==> config.mk <==
export PLATFORM = ihp-sg13g2
export DESIGN_NAME = rv32i_dbg_apb_ctrl_flat
export DESIGN_NICKNAME = d
export VERILOG_FILES = /design/src/rtl/rv32i_dbg_apb_ctrl_pkg.sv /design/src/rtl/rv32i_dbg_apb_ctrl_if.sv /design/src/rtl/rv32i_dbg_apb_ctrl.sv /design/src/flat_wrapper.sv
export SDC_FILE = /design/constraint.sdc
export NUM_CORES = 1
export LEC_CHECK = 0
export BUFFER_PORTS_ARGS = -buffer_cell sg13g2_buf_2
export CAP_MARGIN = 20
export CORE_MARGIN = 20
export CORE_UTILIZATION = 53
export CTS_BUF_LIST = sg13g2_buf_4 sg13g2_buf_8
export DETAILED_ROUTE_END_ITERATION = 10
export PLACE_DENSITY = 0.81
export SYNTH_ARGS = -nofsm -noshare
export SYNTH_HDL_FRONTEND = slang
export SYNTH_SLANG_ARGS = --single-unit
export TNS_END_PERCENT = 30
==> constraint.sdc <==
create_clock -name clk -period 1.5 [get_ports clk]
set_input_delay 0.075 -clock clk [delete_from_list [all_inputs] [get_ports clk]]
set_output_delay 0.075 -clock clk [all_outputs]
set_load 0.02 [all_outputs]
==> src/rtl/rv32i_dbg_apb_ctrl_pkg.sv <==
// Shared types and register map for the debug APB run-control block.
package rv32i_dbg_apb_ctrl_pkg;

    localparam int XLEN = 32;

    typedef enum logic [1:0] {
        RUN    = 2'd0,
        HALTED = 2'd1,
        STEP   = 2'd2
    } dbg_state_e;

    typedef enum logic [1:0] {
        CAUSE_NONE    = 2'd0,
        CAUSE_HALTREQ = 2'd1,
        CAUSE_BP      = 2'd2,
        CAUSE_STEP    = 2'd3
    } dbg_cause_e;

    // Word offsets (paddr[4:2])
    localparam logic [2:0] OFF_CTRL     = 3'd0;
    localparam logic [2:0] OFF_STATUS   = 3'd1;
    localparam logic [2:0] OFF_DPC      = 3'd2;
    localparam logic [2:0] OFF_BP0_ADDR = 3'd3;
    localparam logic [2:0] OFF_BP0_CTRL = 3'd4;
    localparam logic [2:0] OFF_BP1_ADDR = 3'd5;
    localparam logic [2:0] OFF_BP1_CTRL = 3'd6;
    localparam logic [2:0] OFF_HIT_CNT  = 3'd7;

endpackage

==> src/rtl/rv32i_dbg_apb_ctrl_if.sv <==
// APB slave bus bundle for the debug register file.
interface rv32i_dbg_apb_ctrl_if
    import rv32i_dbg_apb_ctrl_pkg::*;
#(
    parameter int APB_AW = 8
);
    logic              psel;
    logic              penable;
    logic              pwrite;
    logic [APB_AW-1:0] paddr;
    logic [XLEN-1:0]   pwdata;
    logic [XLEN-1:0]   prdata;
    logic              pready;
    logic              pslverr;

    modport slave (
        input  psel, penable, pwrite, paddr, pwdata,
        output prdata, pready, pslverr
    );

    modport master (
        output psel, penable, pwrite, paddr, pwdata,
        input  prdata, pready, pslverr
    );
endinterface

==> src/rtl/rv32i_dbg_apb_ctrl.sv <==
// Debug APB register file and RUN/HALTED/STEP run-control FSM.
// Optional feature: define RV32I_DBG_HIT_CNT_EN to add the 16-bit breakpoint
// halt counter at offset 0x1C; without it 0x1C reads 0 and ignores writes.
//
//   state  | meaning
//   RUN    | CPU free-running, breakpoints armed (unless skip_bp)
//   HALTED | CPU stalled, DPC tracks the stalled PC
//   STEP   | CPU released for exactly one retired instruction
module rv32i_dbg_apb_ctrl
    import rv32i_dbg_apb_ctrl_pkg::*;
#(
    parameter int APB_AW     = 8,
    parameter int RESET_HALT = 0
) (
    input  logic                clk,
    input  logic                rst_n,
    rv32i_dbg_apb_ctrl_if.slave apb,
    input  logic [XLEN-1:0]     pc,
    input  logic                instr_retired,
    input  logic                bp_hit,
    input  logic [1:0]          bp_index,
    output logic [XLEN-1:0]     bp0_addr,
    output logic [XLEN-1:0]     bp1_addr,
    output logic                bp0_en,
    output logic                bp1_en,
    output logic                cpu_stall,
    output logic                dbg_halted
);

    localparam dbg_state_e RST_STATE = (RESET_HALT != 0) ? HALTED : RUN;
    localparam dbg_cause_e RST_CAUSE = (RESET_HALT != 0) ? CAUSE_HALTREQ : CAUSE_NONE;

    dbg_state_e      state, state_nxt;
    dbg_cause_e      cause, cause_nxt;
    logic [1:0]      bp_idx, bp_idx_nxt;
    logic            skip_bp;
    logic [XLEN-1:0] dpc;
    logic [XLEN-1:0] hit_cnt_rd;

    logic       access, addr_ok, wr_en, ctrl_wr;
    logic       halt_req, resume_req, step_req, qualified_hit;
    logic [2:0] off;

    // Upper address bits and byte lane bits must be zero for a mapped access.
    assign access     = apb.psel & apb.penable;
    assign addr_ok    = (apb.paddr[APB_AW-1:5] == '0) && (apb.paddr[1:0] == 2'b00);
    assign off        = apb.paddr[4:2];
    assign wr_en      = access & apb.pwrite & addr_ok;
    assign ctrl_wr    = wr_en && (off == OFF_CTRL);
    assign halt_req   = ctrl_wr & apb.pwdata[0];
    assign resume_req = ctrl_wr & apb.pwdata[1];
    assign step_req   = ctrl_wr & apb.pwdata[2];

    assign qualified_hit = bp_hit & ~skip_bp;

    assign apb.pready  = 1'b1;
    assign apb.pslverr = access & ~addr_ok;

    // Stall is combinational so a breakpointed instruction never retires.
    assign cpu_stall  = (state == HALTED) | ((state == RUN) & qualified_hit);
    assign dbg_halted = (state == HALTED);

    // Next-state, halt cause and latched breakpoint index.
    always_comb begin
        state_nxt  = state;
        cause_nxt  = cause;
        bp_idx_nxt = bp_idx;
        unique case (state)
            RUN: begin
                if (qualified_hit) begin
                    state_nxt  = HALTED;
                    cause_nxt  = CAUSE_BP;
                    bp_idx_nxt = bp_index;
                end else if (halt_req) begin
                    state_nxt = HALTED;
                    cause_nxt = CAUSE_HALTREQ;
                end
            end
            HALTED: begin
                if (resume_req) begin
                    state_nxt = RUN;
                end else if (step_req) begin
                    state_nxt = STEP;
                end
            end
            STEP: begin
                if (instr_retired) begin
                    state_nxt = HALTED;
                    cause_nxt = CAUSE_STEP;
                end else if (halt_req) begin
                    state_nxt = HALTED;
                    cause_nxt = CAUSE_HALTREQ;
                end
            end
            default: state_nxt = RUN;
        endcase
    end

    // FSM state register plus skip_bp, which lets the breakpointed
    // instruction execute once after leaving HALTED.
    always_ff @(posedge clk or negedge rst_n) begin
        if (!rst_n) begin
            state   <= RST_STATE;
            cause   <= RST_CAUSE;
            bp_idx  <= 2'b00;
            skip_bp <= 1'b0;
        end else begin
            state  <= state_nxt;
            cause  <= cause_nxt;
            bp_idx <= bp_idx_nxt;
            if ((state == HALTED) && (state_nxt != HALTED)) begin
                skip_bp <= 1'b1;
            end else if (instr_retired) begin
                skip_bp <= 1'b0;
            end
        end
    end

    // DPC follows pc on every cycle that ends in HALTED.
    always_ff @(posedge clk or negedge rst_n) begin
        if (!rst_n) begin
            dpc <= '0;
        end else if (state_nxt == HALTED) begin
            dpc <= pc;
        end
    end

    // Breakpoint configuration registers, writable in any state.
    always_ff @(posedge clk or negedge rst_n) begin
        if (!rst_n) begin
            bp0_addr <= '0;
            bp1_addr <= '0;
            bp0_en   <= 1'b0;
            bp1_en   <= 1'b0;
        end else if (wr_en) begin
            if (off == OFF_BP0_ADDR) bp0_addr <= apb.pwdata;
            if (off == OFF_BP0_CTRL) bp0_en   <= apb.pwdata[0];
            if (off == OFF_BP1_ADDR) bp1_addr <= apb.pwdata;
            if (off == OFF_BP1_CTRL) bp1_en   <= apb.pwdata[0];
        end
    end

`ifdef RV32I_DBG_HIT_CNT_EN
    logic [15:0] hit_cnt;

    // Saturating count of breakpoint halts; a write wins over a same-cycle hit.
    always_ff @(posedge clk or negedge rst_n) begin
        if (!rst_n) begin
            hit_cnt <= '0;
        end else if (wr_en && (off == OFF_HIT_CNT)) begin
            hit_cnt <= '0;
        end else if ((state == RUN) && qualified_hit && (hit_cnt != 16'hFFFF)) begin
            hit_cnt <= hit_cnt + 16'd1;
        end
    end

    assign hit_cnt_rd = {{(XLEN-16){1'b0}}, hit_cnt};
`else
    assign hit_cnt_rd = '0;
`endif

    // Read mux: only drives data in a mapped access phase.
    always_comb begin
        apb.prdata = '0;
        if (access && addr_ok) begin
            unique case (off)
                OFF_STATUS:   apb.prdata = {{(XLEN-8){1'b0}}, bp_idx, cause, 2'b00,
                                            (state == STEP), (state == HALTED)};
                OFF_DPC:      apb.prdata = dpc;
                OFF_BP0_ADDR: apb.prdata = bp0_addr;
                OFF_BP0_CTRL: apb.prdata = {{(XLEN-1){1'b0}}, bp0_en};
                OFF_BP1_ADDR: apb.prdata = bp1_addr;
                OFF_BP1_CTRL: apb.prdata = {{(XLEN-1){1'b0}}, bp1_en};
                OFF_HIT_CNT:  apb.prdata = hit_cnt_rd;
                default:      apb.prdata = '0;
            endcase
        end
    end

endmodule
==> src/flat_wrapper.sv <==
// flat-port wrapper written by rule: the top's interface ports become plain ports
module rv32i_dbg_apb_ctrl_flat import rv32i_dbg_apb_ctrl_pkg::*;
#(
    parameter int APB_AW     = 8,
    parameter int RESET_HALT = 0
)
  (clk, rst_n, pc, instr_retired, bp_hit, bp_index, bp0_addr, bp1_addr, bp0_en, bp1_en, cpu_stall, dbg_halted, apb_psel, apb_penable, apb_pwrite, apb_paddr, apb_pwdata, apb_prdata, apb_pready, apb_pslverr);
  rv32i_dbg_apb_ctrl_if #(.APB_AW(APB_AW)) apb_i ();
  input  logic clk;
  input  logic rst_n;
  input  logic [XLEN-1:0] pc;
  input  logic instr_retired;
  input  logic bp_hit;
  input  logic [1:0] bp_index;
  output logic [XLEN-1:0] bp0_addr;
  output logic [XLEN-1:0] bp1_addr;
  output logic bp0_en;
  output logic bp1_en;
  output logic cpu_stall;
  output logic dbg_halted;
  input wire logic [$bits(apb_i.psel)-1:0] apb_psel;
  input wire logic [$bits(apb_i.penable)-1:0] apb_penable;
  input wire logic [$bits(apb_i.pwrite)-1:0] apb_pwrite;
  input wire logic [$bits(apb_i.paddr)-1:0] apb_paddr;
  input wire logic [$bits(apb_i.pwdata)-1:0] apb_pwdata;
  output wire logic [$bits(apb_i.prdata)-1:0] apb_prdata;
  output wire logic [$bits(apb_i.pready)-1:0] apb_pready;
  output wire logic [$bits(apb_i.pslverr)-1:0] apb_pslverr;
  assign apb_i.psel = apb_psel;
  assign apb_i.penable = apb_penable;
  assign apb_i.pwrite = apb_pwrite;
  assign apb_i.paddr = apb_paddr;
  assign apb_i.pwdata = apb_pwdata;
  assign apb_prdata = apb_i.prdata;
  assign apb_pready = apb_i.pready;
  assign apb_pslverr = apb_i.pslverr;
  rv32i_dbg_apb_ctrl #(.APB_AW(APB_AW), .RESET_HALT(RESET_HALT)) u_core (.clk(clk), .rst_n(rst_n), .apb(apb_i), .pc(pc), .instr_retired(instr_retired), .bp_hit(bp_hit), .bp_index(bp_index), .bp0_addr(bp0_addr), .bp1_addr(bp1_addr), .bp0_en(bp0_en), .bp1_en(bp1_en), .cpu_stall(cpu_stall), .dbg_halted(dbg_halted));
endmodule
==> ihp-sg13g2_excerpts/config.mk <==
# Excerpt of ihp-sg13g2/config.mk
# A value set with ?= is a default, which the design's own settings replace.
export DONT_USE_CELLS += \
sg13g2_lgcp_1 \
sg13g2_sighold \
sg13g2_slgcp_1 \
sg13g2_dfrbp_2
export IO_PLACER_V ?= Metal2
export IO_PLACER_H ?= Metal3
export MIN_ROUTING_LAYER    ?= Metal2
export MAX_ROUTING_LAYER    ?= Metal5
==> ihp-sg13g2_excerpts/tech.lef <==
# Excerpt of ihp-sg13g2/lef/sg13g2_tech.lef
LAYER Metal2
  TYPE ROUTING ;
  DIRECTION VERTICAL ;
  PITCH 0.48 ;
  WIDTH 0.20 ;
END Metal2
LAYER Metal3
  TYPE ROUTING ;
  DIRECTION HORIZONTAL ;
  PITCH 0.42 ;
  WIDTH 0.20 ;
END Metal3
LAYER Metal4
  TYPE ROUTING ;
  DIRECTION VERTICAL ;
  PITCH 0.48 ;
  WIDTH 0.20 ;
END Metal4
LAYER Metal5
  TYPE ROUTING ;
  DIRECTION HORIZONTAL ;
  PITCH 0.42 ;
  WIDTH 0.20 ;
END Metal5
# Excerpt of ihp-sg13g2/lef/sg13g2_stdcell.lef
SITE CoreSite
  CLASS CORE ;
  SIZE 0.48 BY 3.78 ;
END CoreSite
==> ihp-sg13g2_excerpts/setRC.tcl <==
# Excerpt of ihp-sg13g2/setRC.tcl
# kohm/um and pF/um, for estimates until the routed wires are extracted.
set_layer_rc -layer Metal2 -resistance 2.53519E-03 -capacitance 1.69121E-04
set_layer_rc -layer Metal3 -resistance 1.54329E-03 -capacitance 1.82832E-04
set_layer_rc -layer Metal4 -resistance 6.31424E-04 -capacitance 1.66454E-04
set_layer_rc -layer Metal5 -resistance 6.84051E-04 -capacitance 8.57431E-05
set_wire_rc -signal -resistance 2.07259E-03 -capacitance 1.73072E-04
set_wire_rc -clock -resistance 2.48603E-03 -capacitance 1.44812E-04
==> ihp-sg13g2_excerpts/cells.lib <==
/* Excerpt of the cell library that the flow read, with its values unchanged. It holds, for a
   selection of cell families, the type with the most instances after synthesis. Some cells of the
   worst setup path after synthesis are included. Delay tables are given for some arcs of that path.
   Where several tables fit an arc's edges, the slowest sets its delay; tables that set no delay on
   this path are left out. The other tables are samples, cut to their first index points. Everything
   else is left out. */
/* ihp-sg13g2/lib/sg13g2_stdcell_typ_1p20V_25C.lib */
library (sg13g2_stdcell_typ_1p20V_25C) {
  delay_model : table_lookup;
  capacitive_load_unit (1,pf);
  leakage_power_unit : "1pW";
  time_unit : "1ns";
  voltage_unit : "1V";
  nom_temperature : 25;
  nom_voltage : 1.2;
  operating_conditions (sg13g2_stdcell_typ_1p20V_25C) {
    process : 1;
    temperature : 25;
    voltage : 1.2;
  }
  lu_table_template (TIMING_DELAY_7x7ds1) {
    variable_1 : input_net_transition;
    variable_2 : total_output_net_capacitance;
  }
  power_lut_template (passive_POWER_7x1ds1) {
    variable_1 : input_transition_time;
  }
  cell (sg13g2_a22oi_1) {
    area : 10.8486;
    cell_leakage_power : 138.865;
    pin (Y) {
      direction : "output";
      function : "!((A1*A2)+(B1*B2))";
    }
    pin (A1) {
      direction : "input";
      capacitance : 0.00310361;
      rise_capacitance : 0.00308057;
      fall_capacitance : 0.00312665;
    }
    pin (A2) {
      direction : "input";
      capacitance : 0.00309569;
      rise_capacitance : 0.00314706;
      fall_capacitance : 0.00304433;
    }
    pin (B1) {
      direction : "input";
      capacitance : 0.00303787;
      rise_capacitance : 0.00317505;
      fall_capacitance : 0.0029007;
    }
    pin (B2) {
      direction : "input";
      capacitance : 0.00301539;
      rise_capacitance : 0.00307879;
      fall_capacitance : 0.002952;
    }
  }
  cell (sg13g2_dfrbpq_1) {
    area : 48.9888;
    cell_leakage_power : 510.516;
    pin (Q) {
      direction : "output";
      function : "IQ";
    }
    pin (CLK) {
      direction : "input";
      capacitance : 0.00276968;
      rise_capacitance : 0.00296935;
      fall_capacitance : 0.00253673;
      internal_power () {
        rise_power (passive_POWER_7x1ds1) {
          index_1 ("0.0186, 0.0966, 0.174");
          values ( \
            "0.0110468, 0.0106605, 0.0106869" \
          );
        }
      }
    }
    pin (D) {
      direction : "input";
      capacitance : 0.00141962;
      rise_capacitance : 0.00140953;
      fall_capacitance : 0.00142972;
    }
    pin (RESET_B) {
      direction : "input";
      capacitance : 0.00508666;
      rise_capacitance : 0.00509659;
      fall_capacitance : 0.00507838;
    }
    ff (IQ,IQN) {
      clear : "RESET_B'";
      clocked_on : "CLK";
      next_state : "D";
    }
  }
  cell (sg13g2_mux2_1) {
    area : 18.144;
    cell_leakage_power : 246.339;
    pin (X) {
      direction : "output";
      function : "(!S*A0)+(S*A1)";
      timing () {
        related_pin : "S";
        timing_sense : negative_unate;
        timing_type : combinational;
        when : "(A0 * !A1)";
        cell_fall (TIMING_DELAY_7x7ds1) {
          index_1 ("0.0186, 0.0966, 0.174, 0.3294, 0.6408, 1.263, 2.5074");
          index_2 ("0.001, 0.0234, 0.039, 0.0648, 0.108, 0.18, 0.3");
          values ( \
            "0.138607, 0.204684, 0.240811, 0.299048, 0.395457, 0.555442, 0.821987", \
            "0.171992, 0.237997, 0.274246, 0.332492, 0.428918, 0.58914, 0.855724", \
            "0.193266, 0.259153, 0.295551, 0.353757, 0.450214, 0.610351, 0.876965", \
            "0.223782, 0.289763, 0.326061, 0.384371, 0.480781, 0.640974, 0.90745", \
            "0.268417, 0.334422, 0.370815, 0.429111, 0.525507, 0.685743, 0.952196", \
            "0.330238, 0.396961, 0.433315, 0.491585, 0.588106, 0.748273, 1.01484", \
            "0.412935, 0.481315, 0.517845, 0.576458, 0.672935, 0.833431, 1.0999" \
          );
        }
      }
    }
    pin (A0) {
      direction : "input";
      capacitance : 0.00278055;
      rise_capacitance : 0.00282301;
      fall_capacitance : 0.00273808;
    }
    pin (A1) {
      direction : "input";
      capacitance : 0.00288461;
      rise_capacitance : 0.0029269;
      fall_capacitance : 0.00284232;
    }
    pin (S) {
      direction : "input";
      capacitance : 0.00505031;
      rise_capacitance : 0.00509659;
      fall_capacitance : 0.00500403;
    }
  }
  cell (sg13g2_nor2_1) {
    area : 7.2576;
    cell_leakage_power : 82.9235;
    pin (Y) {
      direction : "output";
      function : "!(A+B)";
    }
    pin (A) {
      direction : "input";
      capacitance : 0.00304068;
      rise_capacitance : 0.00301218;
      fall_capacitance : 0.00306918;
    }
    pin (B) {
      direction : "input";
      capacitance : 0.00291906;
      rise_capacitance : 0.00299277;
      fall_capacitance : 0.00284534;
    }
  }
  cell (sg13g2_nor3_2) {
    area : 16.3296;
    pin (Y) {
      direction : "output";
      function : "!(A+B+C)";
      timing () {
        related_pin : "C";
        timing_sense : negative_unate;
        timing_type : combinational;
        cell_rise (TIMING_DELAY_7x7ds1) {
          index_1 ("0.0186, 0.0966, 0.174, 0.3294, 0.6408, 1.263, 2.5074");
          index_2 ("0.001, 0.0468, 0.078, 0.1296, 0.216, 0.36, 0.6");
          values ( \
            "0.0462979, 0.253526, 0.390759, 0.617562, 0.997037, 1.62928, 2.68308", \
            "0.0695274, 0.282839, 0.420789, 0.648393, 1.02916, 1.66096, 2.71514", \
            "0.0837911, 0.313448, 0.451341, 0.678827, 1.05892, 1.69223, 2.74592", \
            "0.103388, 0.372808, 0.514885, 0.74282, 1.1224, 1.75539, 2.80949", \
            "0.131708, 0.469908, 0.631673, 0.872589, 1.25616, 1.88833, 2.94145", \
            "0.171893, 0.606864, 0.806901, 1.08925, 1.50625, 2.1514, 3.20189", \
            "0.229713, 0.794729, 1.05377, 1.40776, 1.91268, 2.63493, 3.73142" \
          );
        }
      }
    }
    pin (A) {
      direction : "input";
      capacitance : 0.00575969;
      rise_capacitance : 0.00569391;
      fall_capacitance : 0.00582547;
    }
    pin (B) {
      direction : "input";
      capacitance : 0.0057518;
      rise_capacitance : 0.00575015;
      fall_capacitance : 0.00575344;
    }
    pin (C) {
      direction : "input";
      capacitance : 0.00557185;
      rise_capacitance : 0.00574315;
      fall_capacitance : 0.00540054;
    }
  }
}
Word-level counts from Yosys, hierarchy flattened

Index checks and enable logic that the tools add are counted.

Output and inout port bits: 102
Bits in registers: 105
Input bits: 81
Word-level logic and storage cells: 60

Bitwise operators: 12
Equal/unequal tests: 10
Mux-type cells: 14
Reduce and logical (&&, ||, !) cells: 15

Operator list:

| kind                 | count |
|---|---|
| $pmux W32 S6         | 1 |
| $mux W32             | 1 |
| $mux W2              | 8 |
| $reduce_and A2 Y1    | 5 |
| $and A1 B1 Y1        | 9 |
| $eq A3 B3 Y1 const B | 3 |
| $eq A3 B2 Y1 const B | 2 |
| $logic_not A3 Y1     | 2 |
| $pmux W2 S3          | 1 |
| $eq A2 B1 Y1 const B | 2 |
| $logic_and A1 B1 Y1  | 4 |
| $logic_not A2 Y1     | 2 |
| $pmux W2 S2          | 1 |
| $reduce_bool A2 Y1   | 2 |
| $eq A3 B1 Y1 const B | 1 |
| $eq A2 B2 Y1 const B | 1 |
| $mux W1              | 2 |
| $ne A2 B1 Y1 const B | 1 |
| $not A1 Y1           | 2 |
| $or A1 B1 Y1         | 1 |

Depth between registers and ports, before layout

Word-level depth: 11
Gate-level depth with buffers: 8
Depth with buffers taken out: 5

Worst setup path after synthesis

Ideal clock, no wire load.

Path type: input -> register
Start: input port apb_paddr[5]
End: register u_core.bp0_addr[10]
Library setup time: 0.122 ns
Stages: 6
Setup slack: 0.359 ns
Arrival time: 1.018 ns
Required time: 1.378 ns
Buffers on the path: 1
Path through: nor3_2 > and2_1 > nand4_1 > nor3_2 > buf_8 > mux2_1

Word-level cells in the longest chain between the ends: 4

Ends and longest elaborated chain:

| item                        | RTL line                  | text |
|---|---|---|
| start: declaration          | flat_wrapper.sv:24        | `input wire logic [$bits(apb_i.paddr)-1:0] apb_paddr;` |
| $logic_not A3 Y1            | rv32i_dbg_apb_ctrl.sv:46  | `assign addr_ok = (apb.paddr[APB_AW-1:5] == '0) && (apb.paddr[1:0] == 2'b00);` |
| $logic_and A1 B1 Y1         | rv32i_dbg_apb_ctrl.sv:46  |  |
| $and A1 B1 Y1               | rv32i_dbg_apb_ctrl.sv:48  | `assign wr_en = access & apb.pwrite & addr_ok;` |
| $reduce_and A2 Y1 (no line) | -                         |  |
| end signal: assignment      | rv32i_dbg_apb_ctrl.sv:136 | `if (off == OFF_BP0_ADDR) bp0_addr <= apb.pwdata;` |
| end: declaration            | rv32i_dbg_apb_ctrl.sv:22  | `output logic [XLEN-1:0] bp0_addr,` |

Every way passes these cells.
A chain may end at the register's enable or synchronous reset.

Worst setup path after layout

Start: register u_core.state[0]
End: output port apb_prdata[0]

Word-level cells in the longest chain between the ends: 3

Ends and longest elaborated chain:

| item                     | RTL line                  | text |
|---|---|---|
| start: declaration       | rv32i_dbg_apb_ctrl.sv:33  | `dbg_state_e state, state_nxt;` |
| start signal: assignment | rv32i_dbg_apb_ctrl.sv:108 | `state <= state_nxt;` |
| $eq A2 B1 Y1             | rv32i_dbg_apb_ctrl.sv:168 | `(state == STEP), (state == HALTED)};` |
| $pmux W32 S6             | rv32i_dbg_apb_ctrl.sv:166 | `unique case (off)` |
| $mux W32                 | rv32i_dbg_apb_ctrl.sv:165 | `if (access && addr_ok) begin` |
| end: declaration         | flat_wrapper.sv:26        | `output wire logic [$bits(apb_i.prdata)-1:0] apb_prdata;` |

Every way passes these cells.

Use of the excerpt's cells after synthesis

Instances and area:

| cell type        | count | total area (um2) |
|---|---|---|
| mux2_1           | 106   | 1923.3 |
| dfrbpq_1         | 105   | 5143.8 |
| a22oi_1          | 58    | 629.2 |
| nor2_1           | 34    | 246.8 |
| nor3_2           | 2     | 32.7 |
| other types (22) | 122   | 1095.9 |
| total            | 427   | 9071.6 |

Worst setup path after synthesis, arc by arc

Ideal clock, no wire load.

Path type: input -> register
Arrival at the input port: 0.0750 ns

Arc by arc:

| cell type | timing arc | edge in and out | slew at the input (ns) | load (pF) | cell delay (ns) |
|---|---|---|---|---|---|
| nor3_2    | A -> Y     | fall -> rise    | 0.0000                 | 0.0084    | 0.0967 |
| and2_1    | A -> X     | rise -> rise    | 0.0873                 | 0.0061    | 0.1106 |
| nand4_1   | D -> Y     | rise -> fall    | 0.0404                 | 0.0109    | 0.1689 |
| nor3_2    | C -> Y     | fall -> rise    | 0.1544                 | 0.0363    | 0.2541 |
| buf_8     | A -> X     | rise -> rise    | 0.2664                 | 0.0510    | 0.1605 |
| mux2_1    | S -> X     | rise -> fall    | 0.0486                 | 0.0014    | 0.1527 |

Arrival time: 1.0184 ns
Required time: 1.3779 ns
Setup slack: 0.3594 ns

==> summary.txt <==
Synth
  • Most area-consuming cells after synthesis: sg13g2_dfrbpq_1 (57%), sg13g2_mux2_1 (21%), sg13g2_a22oi_1 (6.9%)
  • Number of instances in the synthesized netlist: 427
  • Area share of the largest cell type after synthesis: a little under three fifths
  • Count of distinct cell types in the synthesized netlist: 27
  • Mean Syn Cell Area: 21.3 µm²
  • Leading area contributor after synthesis: sg13g2_dfrbpq_1
  • Post-synthesis instance area: 9070 µm²
  • Share of the yosys chip area belonging to registers: roughly 57%
  • Seq cells post-synth: 105
  • Yosys warning count: 1
  • Post-Synthesis Net Count: 508

CTS
  • Clock transition at the register clock pins on the worst setup and hold paths after CTS: around 0.04 ns
  • Library cell used as clock root buffer: sg13g2_buf_4
  • Number of clock sinks seen by CTS: 105
  • TritonCTS clock tree: built
  • Number of buffers created by CTS: 17
  • CTS max path bufs: 2
  • H-Tree Depth: 4
  • Clock latency on the worst-skew pair: between 0.3 and 0.4 ns

Cells and area
  • Final-stage net count: approximately 810
  • Multi-input combinational cell area: 3380 µm²
  • Area growth from synthesis to layout: 36.6%
  • Share of final-layout standard cells stronger than drive strength 1: between 20% and 30%
  • Most frequent standard cell in the layout excluding fill and tap cells: sg13g2_buf_2
  • Final antenna diode count: 0
  • Area occupied by registers: a little over 5000 µm²
  • Most frequent cells in the layout: sg13g2_buf_2 (192), sg13g2_mux2_1 (106), sg13g2_dfrbpq_1 (105)
  • Fill cell count: between 600 and 700

Die
  • Die Ht: around 170 µm
  • Std-Cell Core Area: ~16000 µm²
  • Boundary pin count: about 180
  • Starting utilization of the core area: a little under three fifths
  • Number of tap cells inserted: 0
  • Site row count: 33
  • Die width: between 150 and 200 µm
  • DIE AREA: about 29000 µm²

STA
  • Unrepaired setup endpoints after global routing: no
  • Max Fclk: 741 MHz
  • Max-fanout violation count: 1
  • Pins over their slew limit: 0
  • Measured slew at the worst slew-check pin: around 0.3 ns
  • Clock Skew: around 0.0039 ns
  • Post-layout worst setup margin: about 0.15 ns
  • Final setup violation count: 0
  • Hold violation count in the final report: 0
  • Final clock period utilization by the worst path: between 80 and 90%
  • Accumulated negative setup slack: 0 ns
  • Slew HR: roughly nine tenths
  • Post-layout min period: ~1.3 ns

Routing
  • Number of nets with antenna violations after routing: 0
  • Metal4 routed wirelength: between 400 and 500 µm
  • Count of TritonRoute iterations in the first routing pass: 4
  • DRC violation total after the first TritonRoute iteration: around 230
  • WL final: around 23000 µm
  • Vias: between 4000 and 5000
  • Vias per cell: roughly 5.9
  • Amount of wire on Metal3 after detailed routing: ~10000 µm
  • Total DRC errors in the routed layout: 0
  • Post-DR wirelength/cell: roughly 32 µm
  • Length of routed wiring on Metal2: roughly 12000 µm

Critical path
  • Worst setup path class: flip-flop to output port
  • Series of cell instances along the critical path: nor2b_2, mux2_1, a22oi_1, a21oi_1, nor2b_1, buf_2
  • Crit path buf inv count: 1
  • CP delay by family, top: simple AND/OR/NAND/NOR gates
  • Max stage delay on crit path: approximately 0.24 ns
  • Critical path endpoint category: output port
  • CP arrival: ~1.3 ns
  • Kind of start point of the critical path: flip-flop
  • Critical Path Slowest Stage Cell: sg13g2_dfrbpq_1
  • Highest fanout seen on the critical path: 6
  • Crit path required time: roughly 1.4 ns

Placement
  • Global placement routability congestion: 0.584
  • Post-detail-place hpwl: approximately 18000 µm
  • I/O Buffers: 181
  • Setup WS pre-CTS: around 0.13 ns

Run
  • # Max-Cap Violations: 0

Global route
  • Wire length of the first global-routing pass: approximately 34000 µm
  • Pin count of the biggest net entering global routing: 17
  • Global Route Usage Sum: 10.7%
  • Number of antenna violations at the first check in global routing: 0
  • Aggregate global routing overflow: 0
  • Vias in the first global route: roughly 4600

Pwr
  • Post-layout total power: about 6200 µW
  • Pwr Density: ~500 nW/µm²
  • Peak VDD IR: 5990 µV
  • Static leakage power: about 0.35 µW

Outcome
  • Violated checks: fanout limit
  • Status: complete, but fails checks

Hold path
  • Class of the tightest hold or removal check: input pin to flip-flop
-- final cells by class --
type / instances / area share (%)
clock buffers: 17 / 3.16
inverters: 31 / 1.36
flip-flops and latches: 105 / 41.5
clock inverters: 7 / 0.307
tie cells: 1 / 0.0585
multi-input cells: 258 / 27.3
repair buffers: 314 / 26.4
-- registers in the layout, summed over array words and instances, names as in the netlist --
name / count
u_core.bp0_addr: 32
u_core.bp0_en: 1
u_core.dpc: 32
u_core.bp1_addr: 32
u_core.skip_bp: 1
u_core.bp_idx: 2
u_core.bp1_en: 1
u_core.cause: 2
u_core.state: 2
-- timing repair --
action / in CTS / in global routing
setup buffers: 0 / 0
endpoints found under the hold margin: 105 / 0
hold buffers: 68 / 0
resized for setup: 0 / 1
endpoints found under the setup margin: 0 / 1
-- stage by stage --
stage / utilization (%) / hold slack [ns] / cells / instance area [µm²]
finish: 76.1 / 0.112 / 733 / 12400
global route: 76.1 / 0.107 / 733 / 12400
CTS: 76.1 / 0.103 / 733 / 12400
detailed placement: 66.6 / 0.268 / 641 / 10900
global placement: 66.6 / 0.265 / 641 / 10900
floorplan: - / 0.172 / 427 / 9070
-- worst reg2reg max path, stage delays in order, from the launching register on --
cell,delay (ns)
sg13g2_dfrbpq_1,0.18
sg13g2_nand2b_1,0.10
sg13g2_or2_1,0.13
sg13g2_a21o_1,0.14
sg13g2_nand3_1,0.06
sg13g2_buf_2,0.13
sg13g2_buf_1,0.23
sg13g2_mux2_1,0.22
-- report_power, final --
part | internal (µW) | switching, µW
sequential | 3990 | 75.6
clock | 819 | 671
combinational | 361 | 264
total | 5170 | 1010
-- path summary, 6_finish.rpt --
| kind | startpoint | to | slack [ns] | depth (start not counted) |
|---|---|---|---|---|
| worst min register to register | u_core.cause[1] | u_core.cause[1] | 0.30 | 2 |
| worst max register to register | u_core.skip_bp | u_core.dpc[17] | 0.20 | 7 |
| worst max-delay path | u_core.state[0] | apb_prdata[0] | 0.15 | 6 |
| worst min-delay path | apb_paddr[6] | u_core.state[1] | 0.11 | 6 |
| min in group asynchronous | rst_n | u_core.skip_bp | 0.35 | 2 |
| max in group asynchronous | rst_n | u_core.bp0_addr[26] | 0.59 | 4 |
-- cell usage after synthesis (all sizes together) --
cell type	number
nand2b	4
and2	2
nor2b	12
buf	32
nand3b	1
dfrbpq	105
mux2	106
a21o	1
a21oi	3
nor3	4
nand3	6
a22oi	58
or2	2
nor2	35
nand4	3
nand2	9
a221oi	2
tiehi	1
or4	1
o21ai	9
inv	31
-- metal layers --
layer / track usage (%) / part of all wire [%]
Metal2: 27.2 / 53
Metal3: 16.7 / 45
Metal4: 0.236 / 2.0
Metal5: 0 / 0.047
-- cell families after synthesis --
family	share of synthesized area [%]
flip-flops	56.7
other	0.0800
buffers and inverters	6.02
multiplexers	21.2
AO/OA/AOI/OAI	8.60
AND/OR/NAND/NOR	7.40
No activity file was read; power rests on OpenSTA's default activity.
